===== src/rtl/interboard_pkg.sv =====
`default_nettype none
// ============================================================================
// Module      : interboard_pkg
// Description : Shared message constants, word layout and decoded-message
//               type for the inter-board Request/Ack link.
// Revision    : 1.0 - initial release
// ============================================================================
package interboard_pkg;

   localparam int c_word_w   = 6;
   localparam int c_idx_bit  = 5;
   localparam int c_type_w   = 3;
   localparam int c_num_w    = 5;
   localparam int c_num_hi_w = 2;
   localparam int c_num_lo_w = 3;

   localparam logic [c_type_w-1:0] MSG_RESET  = 3'd0;
   localparam logic [c_type_w-1:0] MSG_NUMBER = 3'd1;
   localparam logic [c_type_w-1:0] MSG_BINGO  = 3'd2;
   localparam logic [c_type_w-1:0] MSG_START  = 3'd3;

   typedef struct packed {
      logic [c_type_w-1:0] msg_type;
      logic [c_num_w-1:0]  number;
   } msg_t;

   function automatic logic is_word1(input logic [c_word_w-1:0] w);
      return w[c_idx_bit];
   endfunction

endpackage
`default_nettype wire


===== src/rtl/sync_2ff.sv =====
`default_nettype none
// ============================================================================
// Module      : sync_2ff
// Description : Multi-flop synchronizer for a single asynchronous bit.
// Revision    : 1.0 - initial release
// ============================================================================
module sync_2ff #(
   parameter int STAGES = 2
) (
   input  logic clk,
   input  logic rst,
   input  logic d,
   output logic q
);

   logic [STAGES-1:0] r_sync;

   always_ff @(posedge clk or negedge rst) begin
      if (!rst) begin
         r_sync <= '0;
      end else begin
         r_sync <= {r_sync[STAGES-2:0], d};
      end
   end

   assign q = r_sync[STAGES-1];

endmodule
`default_nettype wire


===== src/rtl/interboard_receiver.sv =====
`default_nettype none
// ============================================================================
// Module      : interboard_receiver
// Description : Responder end of the inter-board Request/Ack link; assembles
//               two-word messages and pulses them out to the game controller.
//               Optional watchdog enabled by defining INTER_RX_TIMEOUT_EN.
// Revision    : 1.0 - initial release
// ============================================================================
module interboard_receiver
   import interboard_pkg::*;
#(
   parameter int SYNC_STAGES    = 2,
   parameter int TIMEOUT_CYCLES = 1_000_000
) (
   input  logic                clk,
   input  logic                rst,
   input  logic                Request_in,
   input  logic [c_word_w-1:0] inter_data_in,
   output logic                Ack_out,
   output logic                interboard_en,
   output logic [c_type_w-1:0] interboard_msg_type,
   output logic [c_num_w-1:0]  interboard_number,
   output logic                interboard_rst,
   output logic                rx_busy,
   output logic                rx_error
);

   localparam logic [2:0] c_st_idle  = 3'd0;
   localparam logic [2:0] c_st_ack0  = 3'd1;
   localparam logic [2:0] c_st_wait1 = 3'd2;
   localparam logic [2:0] c_st_ack1  = 3'd3;
   localparam logic [2:0] c_st_ackx  = 3'd4;

   logic                  w_req_s;
   logic [2:0]            r_state;
   logic [2:0]            w_state_nxt;
   logic                  w_ld_w0;
   logic                  w_ld_w1;
   logic                  w_complete;
   logic                  w_err;
   logic                  w_ack_nxt;
   logic                  w_timeout;
   logic [c_type_w-1:0]   r_type;
   logic [c_num_hi_w-1:0] r_num_hi;
   logic [c_num_lo_w-1:0] r_num_lo;
   msg_t                  r_done_msg;
   logic                  r_done;

   sync_2ff #(
      .STAGES (SYNC_STAGES)
   ) u_req_sync (
      .clk (clk),
      .rst (rst),
      .d   (Request_in),
      .q   (w_req_s)
   );

`ifdef INTER_RX_TIMEOUT_EN
   localparam int c_cnt_w = (TIMEOUT_CYCLES > 1) ? $clog2(TIMEOUT_CYCLES) : 1;

   logic [c_cnt_w-1:0] r_cnt;

   // Counts cycles spent in the current non-idle state; restarts on any move.
   always_ff @(posedge clk or negedge rst) begin
      if (!rst) begin
         r_cnt <= '0;
      end else if ((r_state == c_st_idle) || (w_state_nxt != r_state)) begin
         r_cnt <= '0;
      end else begin
         r_cnt <= r_cnt + 1'b1;
      end
   end

   assign w_timeout = (r_state != c_st_idle) && (r_cnt == c_cnt_w'(TIMEOUT_CYCLES - 1));
`else
   assign w_timeout = 1'b0;
`endif

   always_ff @(posedge clk or negedge rst) begin
      if (!rst) begin
         r_state <= c_st_idle;
      end else begin
         r_state <= w_state_nxt;
      end
   end

   always_comb begin
      w_state_nxt = r_state;
      w_ld_w0     = 1'b0;
      w_ld_w1     = 1'b0;
      w_complete  = 1'b0;
      w_err       = 1'b0;
      case (r_state)
         c_st_idle: begin
            if (w_req_s) begin
               if (is_word1(inter_data_in)) begin
                  w_err       = 1'b1;
                  w_state_nxt = c_st_ackx;
               end else begin
                  w_ld_w0     = 1'b1;
                  w_state_nxt = c_st_ack0;
               end
            end
         end
         c_st_ack0: begin
            if (!w_req_s) w_state_nxt = c_st_wait1;
         end
         c_st_wait1: begin
            if (w_req_s) begin
               if (is_word1(inter_data_in)) begin
                  w_ld_w1     = 1'b1;
                  w_state_nxt = c_st_ack1;
               end else begin
                  // A repeated word0 restarts the message rather than being dropped.
                  w_err       = 1'b1;
                  w_ld_w0     = 1'b1;
                  w_state_nxt = c_st_ack0;
               end
            end
         end
         c_st_ack1: begin
            if (!w_req_s) begin
               w_complete  = 1'b1;
               w_state_nxt = c_st_idle;
            end
         end
         c_st_ackx: begin
            if (!w_req_s) w_state_nxt = c_st_idle;
         end
         default: w_state_nxt = c_st_idle;
      endcase
      if (w_timeout) begin
         w_state_nxt = c_st_idle;
         w_err       = 1'b1;
         w_ld_w0     = 1'b0;
         w_ld_w1     = 1'b0;
         w_complete  = 1'b0;
      end
   end

   always_comb begin
      w_ack_nxt = (r_state == c_st_ack0) || (r_state == c_st_ack1) || (r_state == c_st_ackx);
   end

   // Finished message is staged so the output stage lines up with the Ack fall.
   always_ff @(posedge clk or negedge rst) begin
      if (!rst) begin
         r_type     <= '0;
         r_num_hi   <= '0;
         r_num_lo   <= '0;
         r_done     <= 1'b0;
         r_done_msg <= '0;
      end else begin
         if (w_ld_w0) begin
            r_type   <= inter_data_in[c_idx_bit-1 -: c_type_w];
            r_num_hi <= inter_data_in[c_num_hi_w-1:0];
         end
         if (w_ld_w1) begin
            r_num_lo <= inter_data_in[c_num_lo_w-1:0];
         end
         r_done <= w_complete;
         if (w_complete) begin
            r_done_msg.msg_type <= r_type;
            r_done_msg.number   <= {r_num_hi, r_num_lo};
         end
      end
   end

   always_ff @(posedge clk or negedge rst) begin
      if (!rst) begin
         Ack_out             <= 1'b0;
         interboard_en       <= 1'b0;
         interboard_rst      <= 1'b0;
         rx_error            <= 1'b0;
         interboard_msg_type <= '0;
         interboard_number   <= '0;
      end else begin
         Ack_out        <= w_ack_nxt;
         interboard_en  <= r_done;
         interboard_rst <= r_done && (r_done_msg.msg_type == MSG_RESET);
         rx_error       <= w_err;
         if (r_done) begin
            interboard_msg_type <= r_done_msg.msg_type;
            interboard_number   <= r_done_msg.number;
         end
      end
   end

   assign rx_busy = (r_state != c_st_idle);

endmodule
`default_nettype wire


===== config.mk =====
export PLATFORM = ihp-sg13g2
export DESIGN_NAME = interboard_receiver
export DESIGN_NICKNAME = d
export VERILOG_FILES = /design/src/rtl/interboard_pkg.sv /design/src/rtl/sync_2ff.sv /design/src/rtl/interboard_receiver.sv
export SDC_FILE = /design/constraint.sdc
export NUM_CORES = 1
export LEC_CHECK = 0
export BUFFER_PORTS_ARGS = -buffer_cell sg13g2_buf_1
export CORE_ASPECT_RATIO = 0.9
export CORE_UTILIZATION = 30
export DETAILED_ROUTE_END_ITERATION = 10
export HOLD_SLACK_MARGIN = 0.03
export SYNTH_ARGS = -nofsm -noshare
export SYNTH_HDL_FRONTEND = slang
export SYNTH_HIERARCHICAL = 1
export SYNTH_SLANG_ARGS = --single-unit

===== constraint.sdc =====
create_clock -name clk -period 1.1 [get_ports clk]
set_input_delay 0.055 -clock clk [delete_from_list [all_inputs] [get_ports clk]]
set_output_delay 0.055 -clock clk [all_outputs]
set_load 0.02 [all_outputs]

==> results of run 1 <==
==> worst paths after layout <==
kind | start | endpoint | slack [ns] | depth (start not counted)
max | r_state[0] | r_done_msg[0] | 0.09 | 4
min | inter_data_in[5] | r_state[0] | 0.1 | 2
max reg2reg | r_state[0] | r_done_msg[0] | 0.09 | 4
min reg2reg | u_req_sync/r_sync[0] | u_req_sync/r_sync[1] | 0.20 | 0
max in group asynchronous | rst | r_type[2] | 0.66 | 2
min in group asynchronous | rst | rx_error | 0.15 | 1
==> cell usage in the layout, fill, tap and decap left out <==
| cell | synthesis | layout |
|---|---|---|
| mux2_2 | 1 | 1 |
| nor2_1 | 3 | 3 |
| mux2_1 | 24 | 24 |
| buf_1 | 1 | 28 |
| dfrbpq_1 | 34 | 34 |
| dlygate4sd3_1 | 0 | 6 |
| nor3_1 | 3 | 3 |
| nor3_2 | 2 | 2 |
| nor2b_1 | 2 | 2 |
| nand2_1 | 1 | 1 |
| and2_1 | 1 | 1 |
| a21oi_1 | 1 | 1 |
| buf_4 | 1 | 9 |
| nand2b_2 | 1 | 1 |
| nor4_1 | 1 | 1 |
| nand2b_1 | 2 | 2 |
| inv_1 | 1 | 7 |
| xnor2_1 | 2 | 2 |
==> area by class of cell <==
class / instances / area, um2
Clock buffer: 9 / 131
Clock inverter: 6 / 32.7
Fill cell: 465 / 4600
Inverter: 1 / 5.44
Multi-Input combinational cell: 44 / 653
Sequential cell: 34 / 1670
Timing Repair Buffer: 34 / 301
==> registers in the layout, indices dropped and copies added, names as in the netlist, 2 cells and up <==
register and cells:
interboard_msg_type 3, interboard_number 5, u_req_sync/r_sync 2, r_done_msg 8
r_type 3, r_state 3, r_num_lo 3, r_num_hi 2
==> per-layer routing <==
layer   routed length [um]  vias to the layer above
Metal2                1670                      283
Metal3                1440                        6
Metal1                   -                      398
Metal4                  20                        0
Metal5                   0                        -
==> worst max-delay path, delay by kind of cell (launching register included) <==
family / cells / cell delay, ns
buf+inv: 1 / 0.16
flops: 1 / 0.21
mux: 1 / 0.18
simple gates: 2 / 0.34
==> power by group <==
group	switching, W	internal, W
Clock	0.000284	0.000315
Sequential	0.000152	0.00225
Combinational	0.000228	0.000304
==> per-stage QoR <==
stage / cells / power, W
after floorplan: 82 / 0.00278
after global placement: 107 / 0.00295
after detailed placement: 107 / 0.00296
after CTS: 126 / 0.00357
after global routing: 128 / 0.00371
final: 128 / 0.00353
==> what timing repair did <==
action	4_1_cts	5_1_grt
endpoints found under the hold margin	4	3
hold buffers	4	2
resized for setup	0	0
==> cells by family (layout without fill, tap and decap cells) <==
logic type | Yosys count | count (layout) | share of synthesized area, %
AO/OA/AOI/OAI | 1 | 1 | 0.383
XOR/XNOR | 2 | 2 | 1.23
buffers and inverters | 4 | 50 | 2.14
flip-flops | 34 | 34 | 70.3
multiplexers | 25 | 25 | 19.2
AND/OR/NAND/NOR | 16 | 16 | 6.74
==> metrics.md, run 1 <==
| Metric | Value |
|---|---|
| Antenna Cells | `0` |
| Nets | `133` |
| Post-CTS Setup Inserts | `0` |
| Vias in the first global route | `766` |
| WP data required | `1.20 ns` |
| Max-fanout violation count | `0` |
| Final core occ | `37.7%` |
| Setup ws final | `0.0915 ns` |
| Peak VDD IR | `5.12 mV` |
| Final period util | `91.7%` |
| Clock Skew | `0.00483 ns` |
| Run status | `finished, final reports clean` |
| Fin. Hold Viols | `0` |
| Max-slew headroom | `90.3%` |
| Max_cap viols | `0` |
| Leak | `301 nW` |
| Startpoint Class | `register` |
| RSZ-0062 raised after global routing | `no` |
| PD cells | `1270 nW/um2` |
| Biggest cell delay along the critical path | `0.21 ns` |
| GP Congestion | `0.476` |
| GR Layer Usage Metal2 | `7.70%` |
| Cts bufs inserted | `9` |
| Peak Freq | `992 MHz` |
| Total track usage | `3.23%` |
| CTS sink cnt | `34` |
| Share of cells above drive strength 1 | `10.2%` |
| Htree depth | `3` |
| Reg clk slew, reported paths | `0.04 ns` |
| Starting DRT DRC Count | `47` |
| Yosys warnings | `4` |
| Dpl cell area | `2530 um2` |
| Grt ovf | `0` |
| CTS root buf | `buf_4` |
| Post-layout instance area | `2790 um2` |
| Initial Util | `32.1%` |
| Max FO, Critical Path | `5` |
| Critical path cell sequence | `nor2b_1 > and2_1 > buf_1 > mux2_1` |
| Seq/Total Area, Yosys | `70.3%` |
| Horiz. Die Dim | `129 um` |
| Global-route wire length before repair | `4.90 mm` |
| CTS tree | `done` |
| Dpl hpwl | `2.32 mm` |
| Area Overhead vs Synth | `17.7%` |
| Share of the synthesized area in the top cell type | `70.3%` |
| Crit. End Element | `register` |
| CP arrival | `1.11 ns` |
| Busiest grt layer | `Metal2` |
| Most frequent cell after synthesis | `dfrbpq_1` |
| Antenna violation net count after detailed routing | `0` |
| Drt drc | `0` |
| I/O pins | `22` |
| Syn nets | `91` |
| Wire length per cell | `24.4 um` |
| Synth Cell Area | `2370 um2` |
| Core box area | `7390 um2` |
| # rows | `21` |
| Least-Margin Pin Slew | `0.244 ns` |
| Netlist cell types | `18` |
| Initial antenna violation count | `0` |
| Die area | `15400 um2` |
| Final Setup Violations | `0` |
| Post-synthesis register bit count | `34` |
| Vias per inst | `5.37` |
| Post-synth top cells | `dfrbpq_1, mux2_1, nor2_1, nor3_1` |
| CTS max path bufs | `2` |
| Tap cells | `0` |
| Post-synthesis cell count | `82` |
| Metal3 usage | `5.45%` |
| Setup CP Type | `reg2reg` |
| Area leader, netlist | `dfrbpq_1` |
| Pins Over Slew Limit | `0` |
| Slowest CP cell | `dfrbpq_1` |
| Worst-Skew Late Latency | `0.22 ns` |
| Area contributors post-synth | `dfrbpq_1, mux2_1, nor3_2` |
| Final TNS setup | `0 ns` |
| DRT Wirelength | `3.13 mm` |
| Metal4 GRT Util | `0%` |
| Setup Slack @ Placement | `0.0969 ns` |
| First-pass detailed-route iteration total | `4` |
| PortBufs | `21` |
| Worst min path class | `in2reg` |
| Routed vias | `687` |
| Worst hold slack | `0.0984 ns` |
| Primary FF master, synth | `dfrbpq_1` |
| Largest net degree at the start of global routing | `9` |
| Syn Area/Cell | `28.9 um2` |
| Shortest period the worst path allows | `1.01 ns` |
| Die height | `119 um` |
Power figures use the tool's default switching activity.
==> run 2, diff against run 1 <==
- ABC_AREA: unset -> 1
==> metrics.md, run 2 <==
| Metric | Value |
|---|---|
| Run status | `finished, final reports clean` |
| Slowest CP cell | `dfrbpq_1` |
| DRT Wirelength | `3.47 mm` |
| Area leader, netlist | `dfrbpq_1` |
| Setup CP Type | `reg2reg` |
| Max FO, Critical Path | `8` |
| Commonest non-fill, non-tap cell in the layout | `dfrbpq_1` |
| Initial antenna violation count | `0` |
| Largest regs | `r_done_msg: 8 flops, interboard_number: 5 flops` |
| Die height | `121 um` |
| Largest net degree at the start of global routing | `9` |
| Post-synthesis register bit count | `34` |
| Initial Util | `31.2%` |
| CTS sink cnt | `34` |
| Area Overhead vs Synth | `16.7%` |
| Post-synthesis cell count | `121` |
| GP Congestion | `0.486` |
| Clock Skew | `0.00678 ns` |
| Final TNS setup | `0 ns` |
| PortBufs | `21` |
| Post-CTS Setup Inserts | `0` |
| Vias in the first global route | `945` |
| Switching fraction of total power | `22.1%` |
| Leak | `326 nW` |
| Crit. End Element | `register` |
| Nets | `173` |
| Antenna Cells | `0` |
| Post-synth top cells | `dfrbpq_1, nand2_1, inv_1, o21ai_1, nand3_1` |
| Switching power | `0.000817 W` |
| Starting DRT DRC Count | `48` |
| Syn nets | `130` |
| WL Metal3 | `1.63 mm` |
| RSZ-0062 raised after global routing | `no` |
| CTS root buf | `buf_4` |
| Shortest period the worst path allows | `0.947 ns` |
| Biggest cell delay along the critical path | `0.23 ns` |
| Least-Margin Pin Slew | `0.241 ns` |
| PD cells | `1280 nW/um2` |
| CP top delay family | `simple AND/OR/NAND/NOR gates` |
| Fin. Hold Viols | `0` |
| I/O pins | `22` |
| Yosys warnings | `4` |
| Routed vias | `900` |
| Max FFs per register | `8` |
| Pins Over Slew Limit | `0` |
| Critical path cell sequence | `nor2_2 > nand3b_1 > buf_2 > nor2_1 > a21oi_1` |
| Tap cells | `0` |
| Worst min path class | `in2reg` |
| Final period util | `86.1%` |
| Core box area | `7900 um2` |
| Share of the synthesized area in the top cell type | `67.5%` |
| # rows | `22` |
| Horiz. Die Dim | `131 um` |
| Global-route wire length before repair | `5.62 mm` |
| Die area | `15800 um2` |
| Worst-Skew Late Latency | `0.22 ns` |
| Worst Path Buf+Inv | `1` |
| Seq/Total Area, Yosys | `67.5%` |
| Synth Cell Area | `2470 um2` |
| CTS tree | `done` |
| Wl on Metal2 | `1.82 mm` |
| Syn Area/Cell | `20.4 um2` |
| Max_cap viols | `0` |
| Grt ovf | `0` |
| Cts bufs inserted | `9` |
| First-pass detailed-route iteration total | `4` |
| Netlist cell types | `18` |
| P_int | `0.00287 W` |
| Startpoint Class | `register` |
| Most frequent cell after synthesis | `dfrbpq_1` |
| Peak VDD IR | `4.65 mV` |
| Reg clk slew, reported paths | `0.04 ns` |
| Max-fanout violation count | `0` |
| Drt drc | `0` |
| Post-CTS Resized | `0` |
| Peak Freq | `1060 MHz` |
| Total track usage | `3.35%` |
| Comb pwr share | `17.6%` |
| Sequential share of power | `66.0%` |
| Dpl hpwl | `2.57 mm` |
| Clock share of power | `16.4%` |
| Share of cells above drive strength 1 | `7.74%` |
| Wire length per cell | `20.7 um` |
| Max-slew headroom | `90.4%` |
| Top reg by flops | `r_done_msg` |
| WP data required | `1.20 ns` |
| Antenna violation net count after detailed routing | `0` |
| Final Setup Violations | `0` |
| Final core occ | `36.4%` |
| Htree depth | `3` |
| Vias per inst | `5.36` |
| Commonest non-fill, non-tap cells in the layout | `dfrbpq_1, buf_1, inv_1, nand2_1, o21ai_1` |
| CTS max path bufs | `2` |
| Primary FF master, synth | `dfrbpq_1` |
| Metal4 WL | `20 um` |
| CP arrival | `1.04 ns` |
| Area contributors post-synth | `dfrbpq_1, mux2_1, nand2_1` |
## run 2: cell type report
cell class              instances  area, um2
fillers                       510       5030
clock inverters                 6       32.7
clock buffers                   9        131
inverters                      15       85.3
flip-flops and latches         34       1670
multi-input cells              68        655
repair buffers                 36        308
## run 2: tightest hold or removal path, stage by stage
cell and delay (ns):
buf_1 0.07, nor2_1 0.06, a21oi_1 0.03
## run 2: repair_timing
item                       CTS  global route
setup endpoints to repair    0             0
hold buffers                 5             0
hold endpoints to repair     6             0
## run 2: power groups by stage
stage          Clock (W)  Sequential, W  Combinational (W)
2_1_floorplan          0        0.00250           0.000389
3_3_place_gp           0        0.00246           0.000643
3_5_place_dp           0        0.00246           0.000648
4_1_cts         0.000624        0.00245           0.000664
5_1_grt         0.000671        0.00247           0.000740
6_report        0.000604        0.00243           0.000650
## run 2: cell families after synthesis
group / count (synthesis) / share of synthesized area [%]
buffers and inverters: 19 / 5.89
DFF: 34 / 67.5
AOI/OAI and AO/OA: 18 / 6.62
muxes: 8 / 5.89
xor gates and xnor gates: 1 / 0.589
and+or+nand+nor: 41 / 13.5
## run 2: through the flow
stage | power (W) | instances | hold WS (ns) | setup WS [ns] | instance area [um2]
floorplan | 0.00289 | 121 | 0.0872 | 0.335 | 2470
global placement | 0.00310 | 148 | 0.139 | 0.225 | 2630
detailed placement | 0.00311 | 148 | 0.139 | 0.179 | 2630
CTS | 0.00373 | 168 | 0.0318 | 0.162 | 2880
global route | 0.00388 | 168 | 0.0442 | 0.0568 | 2880
finish | 0.00369 | 168 | 0.0441 | 0.153 | 2880
## run 2: path summary, 6_finish.rpt
path | startpoint | endpoint | slack (ns) | cells past startpoint
setup / recovery | r_state[0] | r_type[0] | 0.15 | 5
hold reg to reg | u_req_sync/r_sync[0] | u_req_sync/r_sync[1] | 0.19 | 0
setup reg to reg | r_state[0] | r_type[0] | 0.15 | 5
hold / removal | inter_data_in[2] | r_num_lo[2] | 0.04 | 3
min in group asynchronous | rst | r_state[2] | 0.17 | 1
max in group asynchronous | rst | r_done_msg[1] | 0.65 | 2
## run 2: layer usage
layer | track usage (%) | part of all wire, % | up-vias
Metal1 | - | - | 516
Metal2 | 8.36 | 52 | 378
Metal3 | 5.46 | 47 | 6
Metal4 | 0 | 0.58 | 0
Metal5 | 0 | 0 | -
==> run 3, diff against run 2 <==
- CORE_UTILIZATION: 30 -> 47
- PLACE_DENSITY: unset -> 0.7
- clock period: 1.1 -> 0.95 ns (I/O delays scaled with it)
==> metrics.md, run 3 (synthesis gave the netlist of run 2 again) <==
| Metric | Value |
|---|---|
| Least-Margin Pin Slew | `0.223 ns` |
| CP arrival | `0.96 ns` |
| Fin. Hold Viols | `0` |
| Cts bufs inserted | `9` |
| Max FO, Critical Path | `6` |
| GP Congestion | `0.454` |
| Max FFs per register | `8` |
| Max-fanout violation count | `0` |
| Core box area | `4870 um2` |
| Top reg by flops | `r_done_msg` |
| Leak | `136 nW` |
| Total track usage | `4.78%` |
| Reg-to-Reg Start | `r_state[0]` |
| Area Overhead vs Synth | `19.7%` |
| Setup CP Type | `reg2reg` |
| CTS root buf | `buf_4` |
| WP data required | `1.03 ns` |
| Share of cells above drive strength 1 | `9.77%` |
| Antenna violation net count after detailed routing | `0` |
| Vias in the first global route | `938` |
| PortBufs | `21` |
| Grt ovf | `0` |
| Wire length per cell | `20.8 um` |
| Setup ws final | `0.0678 ns` |
| Final Setup Violations | `0` |
| Reg clk slew, reported paths | `0.04 ns` |
| Hold Startpoint | `inter_data_in[5]` |
| Biggest cell delay along the critical path | `0.23 ns` |
| Shortest period the worst path allows | `0.882 ns` |
| Die height | `104 um` |
| Drt drc | `0` |
| RSZ-0062 raised after global routing | `yes` |
| CTS tree | `done` |
| Largest net degree at the start of global routing | `9` |
| Worst-Skew Late Latency | `0.21 ns` |
| Antenna Cells | `0` |
| Largest regs | `r_done_msg: 8 flops, interboard_number: 5 flops` |
| Hold endpoint | `r_state[2]` |
| Commonest non-fill, non-tap cell in the layout | `dfrbpq_1` |
| Max_cap viols | `0` |
| PD cells | `1470 nW/um2` |
| CTS sink cnt | `34` |
| Horiz. Die Dim | `111 um` |
| Max-slew headroom | `91.1%` |
| Routed vias | `955` |
| Clock Skew | `0.00297 ns` |
| Nets | `179` |
| Critical path cell sequence | `nor2_2 > nand3b_1 > buf_1 > o21ai_1` |
| WHS Path Cells | `3` |
| R2r setup slk | `0.07 ns` |
| R2R cell count | `4` |
| Final period util | `92.9%` |
| DRT Wirelength | `3.62 mm` |
| Startpoint Class | `register` |
| Run status | `finished, final reports clean` |
| Htree depth | `3` |
| Starting DRT DRC Count | `49` |
| Dpl hpwl | `2.69 mm` |
| Initial Util | `50.6%` |
| Crit. End Element | `register` |
| Final TNS setup | `0 ns` |
| Pins Over Slew Limit | `0` |
| Peak Freq | `1130 MHz` |
| Setup Slack @ Placement | `0.0745 ns` |
| Tap cells | `0` |
| Slowest CP cell | `dfrbpq_1` |
| # rows | `17` |
| I/O pins | `22` |
| Peak VDD IR | `5.00 mV` |
| Worst R2R End | `rx_error` |
| Commonest non-fill, non-tap cells in the layout | `dfrbpq_1, buf_1, inv_1, nand2_1, o21ai_1` |
| CP top delay family | `simple AND/OR/NAND/NOR gates` |
| CTS max path bufs | `2` |
| Die area | `11500 um2` |
| Vias per inst | `5.49` |
| First-pass detailed-route iteration total | `4` |
| Global-route wire length before repair | `5.86 mm` |
| Worst min path class | `in2reg` |
| Worst Path Buf+Inv | `1` |
| Initial antenna violation count | `0` |
[run 3: worst reg2reg max path, delay by kind of cell (launching register included)]
kind                   cells  stage delay, ns
and+or+nand+nor            2            0.28
DFF                        1            0.23
buffers and inverters      1            0.14
AOI/OAI and AO/OA          1            0.11
[run 3: layer usage]
metal	track usage, %	wire length (um)
Metal4	0	91
Metal2	13.0	2020
Metal3	6.90	1510
Metal5	0	0
[run 3: how the worst max path moves through the flow]
| stage | startpoint | to | slack (ns) | depth (start not counted) |
|---|---|---|---|---|
| 2_1_floorplan | r_state[0] | r_done_msg[0] | 0.19 | 6 |
| 4_1_cts | r_state[0] | r_done_msg[1] | 0.06 | 5 |
| 5_1_grt | r_state[0] | r_done_msg[1] | -0.01 | 5 |
| 3_3_place_gp | r_state[0] | r_done_msg[3] | 0.12 | 5 |
| 6_report | r_state[0] | rx_error | 0.07 | 4 |
| 3_5_place_dp | r_state[0] | r_done_msg[1] | 0.07 | 5 |
[run 3: power by group]
| part | switching [W] | internal, W |
|---|---|---|
| clock network | 0.000325 | 0.000365 |
| registers | 0.000182 | 0.00265 |
| logic | 0.000468 | 0.000340 |
| total | 0.000975 | 0.00336 |
[run 3: repair_timing]
item,4_1_cts,5_1_grt
setup endpoints to repair,0,10
setup buffers,0,4
gates resized for setup,0,1
hold buffers,6,1
hold endpoints to repair,9,1
[run 3: stage by stage]
stage	cell area, um2	util (%)	hold WS, ns	total power (W)	instances
floorplan	2470	-	0.0797	0.00335	121
global placement	2640	54.1	0.135	0.00358	148
detailed placement	2640	54.1	0.139	0.00362	148
CTS	2900	59.5	0.0316	0.00432	169
global route	2950	60.6	0.111	0.00455	174
finish	2950	60.6	0.106	0.00433	174
[run 3: layout make-up]
cell class / instances / area (um2)
fill: 250 / 1920
sequential: 34 / 1670
multi-input combinational: 68 / 655
timing repair buffer: 42 / 383
clock buffer: 9 / 131
inverter: 15 / 85.3
clock inverter: 6 / 32.7
